## src/rtl/instr_pkg.sv

```systemverilog
// Shared opcodes, command kinds, immediate field ranges and FSM state type
// for the instruction encoder/sequencer.
package instr_pkg;

  localparam logic [3:0] OP_ADD    = 4'h0;
  localparam logic [3:0] OP_PADDSB = 4'h1;
  localparam logic [3:0] OP_SUB    = 4'h2;
  localparam logic [3:0] OP_XOR    = 4'h3;
  localparam logic [3:0] OP_RED    = 4'h4;
  localparam logic [3:0] OP_SLL    = 4'h5;
  localparam logic [3:0] OP_SRA    = 4'h6;
  localparam logic [3:0] OP_ROR    = 4'h7;
  localparam logic [3:0] OP_LW     = 4'h8;
  localparam logic [3:0] OP_SW     = 4'h9;
  localparam logic [3:0] OP_LHB    = 4'hA;
  localparam logic [3:0] OP_LLB    = 4'hB;
  localparam logic [3:0] OP_B      = 4'hC;
  localparam logic [3:0] OP_JAL    = 4'hD;
  localparam logic [3:0] OP_JR     = 4'hE;
  localparam logic [3:0] OP_HLT    = 4'hF;

  localparam logic [4:0] KIND_LI  = 5'd16;
  localparam logic [4:0] KIND_MOV = 5'd17;

  localparam int SHIFT_MIN = 0;
  localparam int SHIFT_MAX = 15;
  localparam int LWSW_MIN  = -8;
  localparam int LWSW_MAX  = 7;
  localparam int IMM8_MIN  = -128;
  localparam int IMM8_MAX  = 255;
  localparam int BR_MIN    = -256;
  localparam int BR_MAX    = 255;
  localparam int JAL_MIN   = -2048;
  localparam int JAL_MAX   = 2047;

  typedef enum logic [1:0] {IDLE, OUT, OUT_HI} state_e;

  function automatic logic out_of_range(input int v, input int lo, input int hi);
    return (v < lo) || (v > hi);
  endfunction

endpackage

```

## src/rtl/instr_field_pack.sv

```systemverilog
// Combinational field packer: turns one command into one or two 16-bit
// instruction words and flags commands that must be dropped.
module instr_field_pack
  import instr_pkg::*;
#(
  parameter int RANGE_CHK = 1,
  parameter int LI_SHORT  = 1
) (
  input  logic [4:0]  kind_i,
  input  logic [3:0]  rd_i,
  input  logic [3:0]  rs_i,
  input  logic [3:0]  rt_i,
  input  logic [15:0] imm_i,
  output logic [15:0] word0_o,
  output logic [15:0] word1_o,
  output logic        two_words_o,
  output logic        range_err_o
);

  logic oor;
  logic illegal;
  int   imm_v;

  // NOTE: every output of this block is given a default first, so no path
  // through the case statements can leave a value unassigned and infer a latch.
  always_comb begin
    word0_o     = 16'h0000;
    word1_o     = 16'h0000;
    two_words_o = 1'b0;
    oor         = 1'b0;
    illegal     = 1'b0;
    imm_v       = int'($signed(imm_i));

    if (!kind_i[4]) begin
      case (kind_i[3:0])
        OP_ADD, OP_PADDSB, OP_SUB, OP_XOR, OP_RED:
          word0_o = {kind_i[3:0], rd_i, rs_i, rt_i};
        OP_SLL, OP_SRA, OP_ROR: begin
          word0_o = {kind_i[3:0], rd_i, rs_i, imm_i[3:0]};
          oor     = out_of_range(imm_v, SHIFT_MIN, SHIFT_MAX);
        end
        OP_LW, OP_SW: begin
          word0_o = {kind_i[3:0], rd_i, rs_i, imm_i[3:0]};
          oor     = out_of_range(imm_v, LWSW_MIN, LWSW_MAX);
        end
        OP_LHB, OP_LLB: begin
          word0_o = {kind_i[3:0], rd_i, imm_i[7:0]};
          oor     = out_of_range(imm_v, IMM8_MIN, IMM8_MAX);
        end
        OP_B: begin
          // rd[2:0] carries the branch condition
          word0_o = {OP_B, rd_i[2:0], imm_i[8:0]};
          oor     = out_of_range(imm_v, BR_MIN, BR_MAX);
        end
        OP_JAL: begin
          word0_o = {OP_JAL, imm_i[11:0]};
          oor     = out_of_range(imm_v, JAL_MIN, JAL_MAX);
        end
        OP_JR:   word0_o = {OP_JR, 4'h0, rs_i, 4'h0};
        default: word0_o = {OP_HLT, 12'h000};
      endcase
    end else begin
      case (kind_i)
        KIND_LI: begin
          word0_o     = {OP_LLB, rd_i, imm_i[7:0]};
          word1_o     = {OP_LHB, rd_i, imm_i[15:8]};
          two_words_o = !((LI_SHORT != 0) && (imm_i == {{8{imm_i[7]}}, imm_i[7:0]}));
        end
        KIND_MOV: word0_o = {OP_ADD, rd_i, rs_i, 4'h0};
        default:  illegal = 1'b1;
      endcase
    end

    range_err_o = illegal || ((RANGE_CHK != 0) && oor);
  end

endmodule

```

## src/rtl/instr_seq_enc.sv

```systemverilog
// Instruction encoder/sequencer: command stream in, packed instruction words out.
// Define INSTR_SEQ_ENC_SKID_EN for a 2-entry output skid with registered cmd_ready.
module instr_seq_enc
  import instr_pkg::*;
#(
  parameter int RANGE_CHK = 1,
  parameter int LI_SHORT  = 1
) (
  input  logic        clk,
  input  logic        rst,
  input  logic        cmd_valid,
  output logic        cmd_ready,
  input  logic [4:0]  cmd_kind,
  input  logic [3:0]  cmd_rd,
  input  logic [3:0]  cmd_rs,
  input  logic [3:0]  cmd_rt,
  input  logic [15:0] cmd_imm,
  output logic        out_valid,
  input  logic        out_ready,
  output logic [15:0] out_instr,
  output logic        out_last,
  output logic        err_range
);

  logic [15:0] word0, word1;
  logic        two_words, range_err;
  logic        accept;
  logic        err_q, err_d;
  logic [15:0] hi_q, hi_d;
  state_e      state_q, state_d;

  instr_field_pack #(
    .RANGE_CHK(RANGE_CHK),
    .LI_SHORT (LI_SHORT)
  ) u_pack (
    .kind_i     (cmd_kind),
    .rd_i       (cmd_rd),
    .rs_i       (cmd_rs),
    .rt_i       (cmd_rt),
    .imm_i      (cmd_imm),
    .word0_o    (word0),
    .word1_o    (word1),
    .two_words_o(two_words),
    .range_err_o(range_err)
  );

  assign accept    = cmd_valid && cmd_ready;
  assign err_range = err_q;

`ifdef INSTR_SEQ_ENC_SKID_EN
  // Entry 0 is the head; bit 16 of each entry is out_last.
  logic [16:0] ent_q [2];
  logic [16:0] ent_d [2];
  logic [1:0]  cnt_q, cnt_d, cnt_pop;
  logic        ready_q, ready_d;
  logic        pop, push;
  logic [16:0] push_word;

  assign out_valid = (cnt_q != 2'd0);
  assign out_instr = ent_q[0][15:0];
  assign out_last  = ent_q[0][16];
  assign cmd_ready = ready_q && !rst;

  always_comb begin
    state_d   = state_q;
    hi_d      = hi_q;
    ent_d     = ent_q;
    err_d     = accept && range_err;
    push      = 1'b0;
    push_word = 17'h0;
    pop       = out_valid && out_ready;

    if (state_q == OUT_HI) begin
      if (cnt_q != 2'd2 || pop) begin
        push      = 1'b1;
        push_word = {1'b1, hi_q};
        state_d   = OUT;
      end
    end else if (accept && !range_err) begin
      push      = 1'b1;
      push_word = {!two_words, word0};
      hi_d      = word1;
      state_d   = two_words ? OUT_HI : OUT;
    end

    cnt_pop = cnt_q - {1'b0, pop};
    if (pop) ent_d[0] = ent_q[1];
    if (push) begin
      if (cnt_pop == 2'd0) ent_d[0] = push_word;
      else                 ent_d[1] = push_word;
    end
    cnt_d = cnt_pop + {1'b0, push};

    if (state_d != OUT_HI) state_d = (cnt_d == 2'd0) ? IDLE : OUT;
    // Ready only while the second slot is free, so an accept never overflows.
    ready_d = (cnt_d <= 2'd1) && (state_d != OUT_HI);
  end

  always_ff @(posedge clk) begin
    if (rst) begin
      state_q  <= IDLE;
      hi_q     <= 16'h0;
      err_q    <= 1'b0;
      cnt_q    <= 2'd0;
      ready_q  <= 1'b0;
      ent_q[0] <= 17'h0;
      ent_q[1] <= 17'h0;
    end else begin
      state_q  <= state_d;
      hi_q     <= hi_d;
      err_q    <= err_d;
      cnt_q    <= cnt_d;
      ready_q  <= ready_d;
      ent_q[0] <= ent_d[0];
      ent_q[1] <= ent_d[1];
    end
  end
`else
  logic        out_valid_q, out_valid_d;
  logic [15:0] out_instr_q, out_instr_d;
  logic        out_last_q, out_last_d;
  logic        out_hs;

  assign out_valid = out_valid_q;
  assign out_instr = out_instr_q;
  assign out_last  = out_last_q;
  assign out_hs    = out_valid_q && out_ready;
  assign cmd_ready = !rst && (state_q != OUT_HI) && (!out_valid_q || out_ready);

  always_comb begin
    state_d     = state_q;
    hi_d        = hi_q;
    out_valid_d = out_valid_q;
    out_instr_d = out_instr_q;
    out_last_d  = out_last_q;
    err_d       = 1'b0;

    case (state_q)
      OUT_HI: begin
        if (out_hs) begin
          out_instr_d = hi_q;
          out_last_d  = 1'b1;
          state_d     = OUT;
        end
      end
      default: begin
        if (out_hs) begin
          out_valid_d = 1'b0;
          state_d     = IDLE;
        end
        if (accept && range_err) begin
          err_d = 1'b1;
        end else if (accept) begin
          out_valid_d = 1'b1;
          out_instr_d = word0;
          out_last_d  = !two_words;
          hi_d        = word1;
          state_d     = two_words ? OUT_HI : OUT;
        end
      end
    endcase
  end

  // NOTE: state registers use non-blocking assignments so every flop samples
  // the pre-edge values, independent of statement order.
  always_ff @(posedge clk) begin
    if (rst) begin
      state_q     <= IDLE;
      hi_q        <= 16'h0;
      err_q       <= 1'b0;
      out_valid_q <= 1'b0;
      out_instr_q <= 16'h0;
      out_last_q  <= 1'b0;
    end else begin
      state_q     <= state_d;
      hi_q        <= hi_d;
      err_q       <= err_d;
      out_valid_q <= out_valid_d;
      out_instr_q <= out_instr_d;
      out_last_q  <= out_last_d;
    end
  end
`endif

endmodule
```

## config.mk

```make
export PLATFORM = ihp-sg13g2
export DESIGN_NAME = instr_seq_enc
export DESIGN_NICKNAME = d
export VERILOG_FILES = /design/src/rtl/instr_pkg.sv /design/src/rtl/instr_field_pack.sv /design/src/rtl/instr_seq_enc.sv
export SDC_FILE = /design/constraint.sdc
export NUM_CORES = 1
export LEC_CHECK = 0
export ABC_CLOCK_PERIOD_IN_PS = 1820
export BUFFER_PORTS_ARGS = -buffer_cell sg13g2_buf_2
export CAP_MARGIN = 20
export CORE_MARGIN = 20
export CORE_UTILIZATION = 28
export CTS_CLUSTER_SIZE = 4
export DETAILED_ROUTE_END_ITERATION = 12
export SLEW_MARGIN = 25
export SYNTH_ARGS = -nofsm -noshare
export SYNTH_HDL_FRONTEND = slang
export SYNTH_HIERARCHICAL = 1
export SYNTH_SLANG_ARGS = --single-unit
```

## constraint.sdc

```tcl
create_clock -name clk -period 1.82 [get_ports clk]
set_input_delay 0.091 -clock clk [delete_from_list [all_inputs] [get_ports clk]]
set_output_delay 0.091 -clock clk [all_outputs]
set_load 0.005 [all_outputs]
```

; ---- Word-level counts from Yosys, hierarchy flattened
; Cells that the tools add are included.
[word_totals]
ff_bits = 37
inputBits = 37
elab_cells = 94
out_inout_bits = 20
[op_classes]
magnitude_cmp = 9
n_reduce_logical = 27
n_eq_ne = 21
mux = 29
n_bitwise = 2
[op_table]
columns = cell, count
row1 = $mux W16, 7
row2 = $pmux W16 S6, 1
row3 = $pmux W16 S2, 1
row4 = $eq A4 B4 Y1 const B, 7
row5 = $eq A4 B3 Y1 const B, 4
row6 = $gt A16 B12 Y1 const B, 1
row7 = $gt A16 B4 Y1 const B, 1
row8 = $gt A16 B5 Y1 const B, 1
row9 = $gt A16 B9 Y1 const B, 1
row10 = $lt A16 B1 Y1 const B, 1
row11 = $lt A16 B12 Y1 const B, 1
row12 = $lt A16 B4 Y1 const B, 1
row13 = $lt A16 B8 Y1 const B, 1
row14 = $lt A16 B9 Y1 const B, 1
row15 = $mux W1, 13
row16 = $mux W2, 6
row17 = $eq A5 B5 Y1 const B, 2
row18 = $reduce_or A5 Y1, 2
row19 = $eq A4 B2 Y1 const B, 2
row20 = $eq A8 B8 Y1, 1
row21 = $reduce_or A2 Y1, 4
row22 = $logic_or A1 B1 Y1, 7
row23 = $reduce_and A3 Y1, 2
row24 = $logic_and A1 B1 Y1, 5
row25 = 10 further kinds, 15

; ---- Logic depth before layout (Yosys ltp)
; Gate-level depths: netlist of run 1.
[logic_depth]
word_depth = 8
ltp_mapped = 13
mapped_depth_nobuf = 9

; ---- Hierarchy
; Netlist of run 1, hierarchy kept.
[modules_own_cells]
columns = mod, seq_area_each_um2, area_per_inst_um2, cells_each, instances
row1 = instr_seq_enc, 1812.6, 3382.0, 203, 1
row2 = instr_field_pack, 0.0, 1202.6, 115, 1

; ---- Worst setup path after synthesis of run 1
; Ideal clock, no wire load.
[synth_timing]
path_type = input port to flip-flop
from = input port cmd_imm[9]
to = register out_instr_q[10], in the netlist out_instr[10]
t_arrival_ns = 1.260
cell_stages = 11
path_buffers = 2
slack_ns = 0.429
required_ns = 1.689
path_cell_list = or4_1 -> nor4_2 -> a21oi_1 -> o21ai_1 -> o21ai_1 -> nand2b_1 -> o21ai_1 -> buf_2 -> buf_8 -> a21oi_1 -> nor3_1
[synth_via]
elab_chain_len = 8
elab_cells_between_ends = 20
[synth_rtl]
columns = element, line_no
row1 = start: declaration, instr_seq_enc.sv:17  ; input logic [15:0] cmd_imm,
row2 = $lt A16 B12 Y1 (tied with other cells), instr_pkg.sv:39  ; return (v < lo) || (v > hi);
row3 = $logic_or A1 B1 Y1, instr_pkg.sv:39
row4 = $pmux W1 S5 *, instr_field_pack.sv:35  ; case (kind_i[3:0])
row5 = $mux W1 *, instr_field_pack.sv:34  ; if (!kind_i[4]) begin
row6 = $logic_or A1 B1 Y1 *, instr_field_pack.sv:74  ; range_err_o = illegal || ((RANGE_CHK != 0) && oor);
row7 = net range_err, instr_seq_enc.sv:26  ; logic two_words, range_err;
row8 = $logic_and A1 B1 Y1 *, instr_seq_enc.sv:151  ; if (accept && range_err) begin
row9 = $ne A2 B1 Y1 (no source line) *, -
row10 = $reduce_and A3 Y1 (no source line) *, -
row11 = end signal: assignment, instr_seq_enc.sv:179  ; out_instr_q <= out_instr_d;
row12 = end: declaration, instr_seq_enc.sv:120  ; logic [15:0] out_instr_q, out_instr_d;
; The timed path passes the listed nets; every way through them passes the cells marked *.
; A chain may end at the register's enable or synchronous reset.

; ---- Final worst setup path of run 1
[layout_timing]
from = input port cmd_imm[9]
to = register out_instr_q[9], in the netlist out_instr[9]
; Same word-level chain as after synthesis.

==> impl_metrics.env, run 1 <==
export IMPL_status="finished, final reports clean"
export IMPL_period_share=0.826
export IMPL_postCtsSetupBuffers=0
export IMPL_cts_tree="done"
export IMPL_grt_pass1_wl_mm=16.9
export IMPL_first_iter_violations=148
export IMPL_ys_seq_area_frac=0.395
export IMPL_ant_nets=0
export IMPL_ctsResizeCount=0
export IMPL_gr_total_overflow=0
export IMPL_wl_per_cell_um=25.2
export IMPL_cap_violations=0
export IMPL_min_delay_path_class="primary input to register"
export IMPL_drt_drc_violations_left=0
export IMPL_power_density_nw_per_um2=334
export IMPL_drive_gt1_frac=0.178
export IMPL_use_metal2=0.126
export IMPL_die_h_um=168
export IMPL_grt_pass1_vias=2694
export IMPL_ys_types=38
export IMPL_die_area_um2=28200
export IMPL_clk_pin_slew_worst_paths_ns=0.04
export IMPL_io_buffers=56
export IMPL_min_from="rst"
export IMPL_cp_start_kind="primary input"
export IMPL_initial_core_util=0.288
export IMPL_rsz0062_at_grt="false"
export IMPL_finalCriticalPeriod_ns=1.50
export IMPL_tns_ns=0
export IMPL_drv_fanout=0
export IMPL_core_um2=15900
export IMPL_fin_cells=427
export IMPL_fmax_mhz=665
export IMPL_cts_sinks=37
export IMPL_wl_mm=10.8
export IMPL_r2r_start="out_valid"
export IMPL_total_leakage_power_nw=672
export IMPL_crit_required_ns=1.92
export IMPL_relSlewSlack=0.870
export IMPL_drtPass1Iterations=4
export IMPL_place_congestion=0.534
export IMPL_ys_seq_elements=37
export IMPL_yosysWarnings=4
export IMPL_r2r_end="out_instr[9]"
export IMPL_post_drt_via_cell_ratio=5.89
export IMPL_num_vias=2514
export IMPL_grt_max_degree=9
export IMPL_num_fill_cells=1092
export IMPL_hold_viol=0
export IMPL_ff2ff_path_depth=6
export IMPL_grt_busiest_layer="Metal2"
export IMPL_syn_area_um2=4580
export IMPL_root_buffer="buf_4"
export IMPL_taps=0
export IMPL_avgSynthCellArea_um2=14.4
export IMPL_place_inst=415
export IMPL_hold_buffers=0
export IMPL_synth_top_area_frac=0.395
export IMPL_cp_arrival_ns=1.60
export IMPL_cts_buffers=9
export IMPL_antenna_cells=0
export IMPL_path_class="primary input to register"
export IMPL_clock_latency_ns=0.24
export IMPL_reg2reg_slack_ns=0.49
export IMPL_drv_slew=0
export IMPL_yosys_area_top_type="dfrbpq_1"
export IMPL_yosys_top_cells_area="dfrbpq_1 40%, a21oi_1 7.7%, nand2_1 6.8%"
export IMPL_clk_path_buf_depth=2
export IMPL_endpoint_kind="register"
export IMPL_grt_use_metal3=0.0919
export IMPL_grt_total_usage=0.0537
export IMPL_syn_inst=318
export IMPL_vdd_drop_max_uv=4360
export IMPL_area_growth_pct=17.7
export IMPL_htree_levels=3
export IMPL_floorplan_io_pins=57
export IMPL_skew_ns=0.00403
export IMPL_grt_use_metal4=0.00113
export IMPL_die_x_um=168
export IMPL_dpl_hpwl_mm=9.07
export IMPL_hold_end="state_q[1]"
export IMPL_antenna_found_initial=0
export IMPL_nets=463
export IMPL_cp_max_fo=8
export IMPL_rows=33
export IMPL_tightest_slew_ns=0.325
export IMPL_hold_depth=2
export IMPL_finalSetupViolCount=0
## state kept, by name, summed over array words and instances (netlist names)
signal and flops:
err_range 1, hi_q 16, out_instr 16, out_last 1, out_valid 1, state_q 2
## layout by cell type (no fill, tap or decap), drive strengths merged
cell    synthesis  layout
buf            30      99
nand2          44      44
a21oi          40      40
dfrbpq         37      37
tiehi           1      37
nor3           24      24
or2            18      18
a221oi         18      18
and2           18      18
o21ai          16      16
inv            12      15
a22oi           9       9
nor2b           8       8
nor2            7       7
nand2b          6       6
nand4           6       6
a21o            5       5
mux2            4       4
nand3           3       3
and4            3       3
or4             2       2
tielo           1       2
nor4            2       2
and3            1       1
nand3b          1       1
xnor2           1       1
or3             1       1
## power breakdown
| part | internal (mW) | switching (mW) |
|---|---|---|
| sequential | 1.15 | 0.0155 |
| clock | 0.186 | 0.195 |
| combinational | 0.108 | 0.147 |
## area by class of cell
type	count	area, um^2	area share
Clock buffer	9	131	0.0242
Tie cell	39	283	0.0524
Multi-Input combinational cell	237	2320	0.431
Timing Repair Buffer	90	760	0.141
Clock inverter	3	16.3	0.00303
Sequential cell	37	1810	0.336
Inverter	12	70.8	0.0131
## Yosys cell counts
master	n
buf_2	8
or4_1	2
and2_1	17
nand3b_1	1
xnor2_1	1
nor4_1	1
dfrbpq_1	37
and3_1	1
nor3_2	2
a21oi_1	39
nor2b_1	7
inv_4	1
a22oi_1	9
tiehi	1
and4_1	3
buf_1	12
nand2_2	1
nand4_1	6
nor2_1	7
nand3_1	3
buf_4	6
and2_2	1
mux2_1	4
nand2_1	43
nor4_2	1
buf_8	3
a21oi_2	1
inv_1	11
or3_1	1
a21o_1	5
nor2b_2	1
buf_16	1
or2_1	18
tielo	1
o21ai_1	16
nor3_1	22
a221oi_1	18
nand2b_1	6
## critical path: stages
cell and delay, ns:
buf_2 0.08, or4_1 0.22, nor4_2 0.16, a21oi_1 0.11, o21ai_1 0.11, o21ai_1 0.10
nand2b_1 0.15, o21ai_1 0.16, buf_1 0.20, a21oi_1 0.10, nor3_1 0.12
## through the flow
step,power [mW],hold WS (ns),setup slack (ns),utilization,area (um^2)
final,1.80,0.0166,0.317,0.339,5400
after global routing,1.88,0.000326,0.201,0.339,5400
after CTS,1.81,0.00899,0.338,0.339,5400
after detailed placement,1.43,0.263,0.0878,0.330,5250
after global placement,1.43,0.264,0.168,0.330,5250
after floorplan,1.34,0.181,0.429,-,4850
## cell families (layout without fill, tap and decap cells)
group	count (synthesis)	count (layout)	share of synthesized area
simple gates	144	144	0.284
compound gates	88	88	0.204
buf+inv	42	114	0.0946
flops	37	37	0.395
mux	4	4	0.0158
other cells	2	39	0.00317
xor+xnor	1	1	0.00317
## worst max path at each step
stage               startpoint       endpoint  cells past startpoint
detailed placement  cmd_imm[9]   out_instr[9]                     11
finish              cmd_imm[9]   out_instr[9]                     11
global route        cmd_imm[9]   out_instr[9]                     11
floorplan           cmd_imm[9]  out_instr[10]                     11
CTS                 cmd_imm[9]   out_instr[9]                     11
global placement    cmd_imm[9]        hi_q[2]                     11
## per-layer routing
layer | wire (um) | up-vias
Metal1 | - | 1322
Metal2 | 5320 | 1143
Metal3 | 5220 | 49
Metal4 | 217 | 0
Metal5 | 0 | -
(Power assumes the default switching activity.)
==> inputs of run 2 (changes only) <==
ABC_CLOCK_PERIOD_IN_PS = 1200   (was 1820)
clock period = 1.2 ns   (was 1.82 ns; I/O delays follow)
==> impl_metrics.env, run 2 (synthesis results as in run 1) <==
export IMPL_num_fill_cells=1033
export IMPL_cap_violations=0
export IMPL_place_ws_ns=-0.394
export IMPL_wl_mm=12.3
export IMPL_die_x_um=168
export IMPL_cts_buffers=9
export IMPL_cp_max_fo=7
export IMPL_area_growth_pct=44.3
export IMPL_cp_start_kind="primary input"
export IMPL_cp_arrival_ns=1.42
export IMPL_place_congestion=0.519
export IMPL_first_iter_violations=239
export IMPL_die_h_um=168
export IMPL_endpoint_kind="register"
export IMPL_io_buffers=56
export IMPL_floorplan_io_pins=57
export IMPL_min_delay_path_class="primary input to register"
export IMPL_fin_ws_ns=-0.132
export IMPL_ant_nets=0
export IMPL_dpl_hpwl_mm=9.82
export IMPL_root_buffer="buf_4"
export IMPL_finalCriticalPeriod_ns=1.33
export IMPL_status="complete, but fails checks"
export IMPL_post_drt_via_cell_ratio=5.60
export IMPL_initial_core_util=0.288
export IMPL_final_util=0.415
export IMPL_vdd_drop_max_uv=4580
export IMPL_total_power_mw=2.90
export IMPL_ff2ff_path_depth=6
export IMPL_clk_path_buf_depth=2
export IMPL_gr_total_overflow=0
export IMPL_cts_sinks=37
export IMPL_relSlewSlack=0.903
export IMPL_hold_depth=4
export IMPL_drtPass1Iterations=4
export IMPL_final_area_um2=6620
export IMPL_drive_gt1_frac=0.324
export IMPL_period_share=1.11
export IMPL_hold_viol=0
export IMPL_clk_pin_slew_worst_paths_ns=0.04
export IMPL_core_um2=15900
export IMPL_fmax_mhz=751
export IMPL_drt_drc_violations_left=0
export IMPL_taps=0
export IMPL_fin_cells=500
export IMPL_path_class="primary input to register"
export IMPL_total_leakage_power_nw=615
export IMPL_placed_area_um2=5800
export IMPL_tightest_slew_ns=0.244
export IMPL_rows=33
export IMPL_antenna_found_initial=0
export IMPL_grt_pass1_wl_mm=18.4
export IMPL_place_inst=472
export IMPL_rsz0062_at_grt="true"
export IMPL_drv_fanout=0
export IMPL_power_density_nw_per_um2=439
export IMPL_skew_ns=0.00553
export IMPL_htree_levels=3
export IMPL_layout_commonest_cell="buf_1"
export IMPL_clock_latency_ns=0.23
export IMPL_grt_pass1_vias=2821
export IMPL_violations="setup timing"
export IMPL_grt_max_degree=9
export IMPL_finalSetupViolCount=37
export IMPL_nets=536
export IMPL_cts_tree="done"
export IMPL_antenna_cells=0
export IMPL_num_vias=2798
export IMPL_grt_total_usage=0.0574
export IMPL_crit_required_ns=1.29
export IMPL_mostFrequentLayoutCells="78 x buf_1, 63 x buf_2, 37 x dfrbpq_1, 37 x tiehi, 26 x a21oi_2"
export IMPL_wl_per_cell_um=24.6
export IMPL_die_area_um2=28200
export IMPL_drv_slew=0
## run 2: changes by cell type in the layout (fill, tap and decap cells not counted), sizes merged
cell,change
buf,+71
dlygate4sd3,+2
## run 2: layer usage
layer   GRT usage  share of wire  routed length (um)
Metal4          0          0.027                 337
Metal5          0              0                   0
Metal2      0.144           0.53                6500
Metal3     0.0920           0.44                5470
## run 2: cell type report
class / instances / area [um^2] / share of cell area
repair buffers: 163 / 1670 / 0.253
tie cells: 39 / 283 / 0.0428
multi-input cells: 237 / 2630 / 0.397
inverters: 12 / 74.4 / 0.0112
flip-flops and latches: 37 / 1810 / 0.274
clock buffers: 9 / 131 / 0.0197
clock inverters: 3 / 16.3 / 0.00247
## run 2: worst paths after layout
check | from | endpoint | slack, ns
worst max register to register | state_q[0] | out_instr[6] | 0.09
worst min register to register | out_instr[0] | out_instr[0] | 0.29
worst max-delay path | cmd_imm[12] | out_instr[3] | -0.13
worst min-delay path | cmd_rd[1] | hi_q[9] | 0.11
## run 2: repair_timing
item                                    CTS  global route
pin swaps                                29            35
endpoints found under the hold margin     2             0
setup buffers                             8             9
resized for setup                        38            43
endpoints found under the setup margin   36            36
hold buffers                              2             0
## run 2: worst max-delay path, cell delays in order
cell and delay (ns):
buf_2 0.06, and4_1 0.18, and4_1 0.19, a221oi_1 0.09, o21ai_1 0.06, o21ai_1 0.11
nand2b_2 0.16, o21ai_1 0.14, buf_8 0.13, buf_2 0.08, a21oi_1 0.06, nor3_1 0.10
## run 2: through the flow
stage          setup TNS, ns  hold slack [ns]
3_3_place_gp          -11.62            0.213
3_5_place_dp          -12.27            0.227
2_1_floorplan          -3.23            0.150
5_1_grt                -6.62           0.0931
6_report               -3.25            0.107
4_1_cts                -3.33           0.0867
## run 2: report_power, final
| part | internal [mW] | switching (mW) |
|---|---|---|
| clock | 0.282 | 0.288 |
| sequential | 1.75 | 0.0278 |
| combinational | 0.280 | 0.280 |
==> inputs of run 3 (changes only) <==
CORE_MARGIN = 35   (was 20)
HOLD_SLACK_MARGIN = 0.02   (was not set)
TNS_END_PERCENT = 30   (was not set)
==> impl_metrics.env, run 3 (synthesis results as in run 1) <==
export IMPL_crit_required_ns=1.30
export IMPL_floorplan_io_pins=57
export IMPL_skew_ns=0.00457
export IMPL_antenna_found_initial=0
export IMPL_power_density_nw_per_um2=456
export IMPL_htree_levels=3
export IMPL_holdWs_ns=0.0756
export IMPL_combPwrFrac=0.178
export IMPL_total_leakage_power_nw=633
export IMPL_grt_max_degree=9
export IMPL_nets=525
export IMPL_clk_pin_slew_worst_paths_ns=0.04
export IMPL_p_int_mw=2.27
export IMPL_crit_chain="buf_8, or4_1, nor4_2, a21oi_1, o21ai_1, o21ai_1, buf_2, nor2b_2, nand2_2, buf_4, a221oi_1, nor3_2"
export IMPL_total_power_mw=2.85
export IMPL_taps=0
export IMPL_crit_start="cmd_imm[9]"
export IMPL_cp_slowest_cell="or4_1"
export IMPL_endpoint_kind="register"
export IMPL_drt_drc_violations_left=0
export IMPL_finalCriticalPeriod_ns=1.45
export IMPL_cp_arrival_ns=1.55
export IMPL_vdd_drop_max_uv=3530
export IMPL_final_util=0.392
export IMPL_die_h_um=198
export IMPL_period_share=1.21
export IMPL_r2r_start="out_valid"
export IMPL_finalSetupViolCount=36
export IMPL_fin_ws_ns=-0.249
export IMPL_hold_viol=0
export IMPL_ant_nets=0
export IMPL_root_buffer="buf_4"
export IMPL_initial_core_util=0.288
export IMPL_clock_latency_ns=0.23
export IMPL_cp_common_cell="o21ai_1"
export IMPL_drv_fanout=0
export IMPL_rows=33
export IMPL_rsz0062_at_grt="true"
export IMPL_post_drt_via_cell_ratio=5.61
export IMPL_cp_max_fo=8
export IMPL_tightest_slew_ns=0.226
export IMPL_p_switching_mw=0.574
export IMPL_die_area_um2=39200
export IMPL_clk_path_buf_depth=2
export IMPL_mostFrequentLayoutCells="68 x buf_2, 66 x buf_1, 37 x dfrbpq_1, 37 x tiehi, 31 x nand2_1"
export IMPL_seqPwrFrac=0.622
export IMPL_cap_violations=0
export IMPL_fmax_mhz=690
export IMPL_drtPass1Iterations=4
export IMPL_place_congestion=0.553
export IMPL_die_x_um=198
export IMPL_wl_mm=12.7
export IMPL_drive_gt1_frac=0.264
export IMPL_io_buffers=56
export IMPL_gr_total_overflow=0
export IMPL_drv_slew=0
export IMPL_violations="setup timing"
export IMPL_max_stage_delay_ns=0.21
export IMPL_path_class="primary input to register"
export IMPL_grt_pass1_wl_mm=18.8
export IMPL_antenna_cells=0
export IMPL_area_growth_pct=36.1
export IMPL_min_from="rst"
export IMPL_cts_tree="done"
export IMPL_layout_commonest_cell="buf_2"
export IMPL_min_delay_path_class="primary input to register"
export IMPL_swShare=0.202
export IMPL_grt_total_usage=0.0423
export IMPL_cp_num_buf_inv=3
export IMPL_grt_pass1_vias=2741
export IMPL_num_vias=2745
export IMPL_wl_per_cell_um=25.9
export IMPL_path_delay_family="simple AND/OR/NAND/NOR gates"
export IMPL_num_fill_cells=1041
export IMPL_status="complete, but fails checks"
export IMPL_relSlewSlack=0.910
export IMPL_core_um2=15900
export IMPL_first_iter_violations=166
export IMPL_power_share_clock=0.200
export IMPL_cts_buffers=9
export IMPL_dpl_hpwl_mm=10.7
export IMPL_cp_start_kind="primary input"
export IMPL_cts_sinks=37
run 3: changes by cell type in the layout (fill, tap and decap cells not counted), sizes merged:
cell | previous run | this run
buf | 170 | 159
run 3: per-layer routing:
layer | vias to the layer above | wire length [um] | global-route usage
Metal1 | 1452 | - | -
Metal2 | 1202 | 6740 | 0.109
Metal3 | 91 | 5450 | 0.0650
Metal4 | 0 | 464 | 0
Metal5 | - | 0 | 0
run 3: timing repair:
item / in CTS / in global routing
pin swaps: 8 / 7
gates resized for setup: 8 / 34
endpoints found under the hold margin: 3 / 0
setup buffers: 3 / 4
endpoints found under the setup margin: 36 / 36
hold buffers: 2 / 0
gates cloned: 0 / 0
run 3: final cells by class:
type | instances | area, um^2 | share of cell area
Clock buffer | 9 | 131 | 0.0209
Clock inverter | 3 | 16.3 | 0.00262
Inverter | 12 | 70.8 | 0.0113
Multi-Input combinational cell | 237 | 2460 | 0.395
Sequential cell | 37 | 1810 | 0.291
Tie cell | 39 | 283 | 0.0454
Timing Repair Buffer | 152 | 1460 | 0.234
run 3: path summary, 6_finish.rpt:
check / cells after the start / to / slack, ns
min: 3 / err_range / 0.08
max reg2reg: 6 / out_instr[1] / 0.02
max: 12 / out_instr[5] / -0.25
min reg2reg: 2 / out_instr[15] / 0.29
run 3: through the flow:
stage | cells | worst slack (ns) | setup TNS, ns | instance area [um^2]
2_1_floorplan | 355 | -0.160 | -3.39 | 4850
3_3_place_gp | 468 | -0.395 | -12.82 | 5750
3_5_place_dp | 468 | -0.440 | -14.16 | 5750
4_1_cts | 485 | -0.173 | -4.94 | 6000
5_1_grt | 489 | -0.290 | -7.74 | 6240
6_report | 489 | -0.249 | -6.12 | 6240
run 3: power groups by stage:
stage          Sequential (mW)  Combinational (mW)  Clock (mW)
2_1_floorplan             1.79               0.242           0
3_3_place_gp              1.79               0.440           0
3_5_place_dp              1.79               0.449           0
4_1_cts                   1.77               0.468       0.594
5_1_grt                   1.77               0.556       0.640
6_report                  1.77               0.506       0.570
run 3: worst min-delay path, cell delays in order:
cell and delay [ns]:
buf_2 0.07, nor3_1 0.06, and3_1 0.08
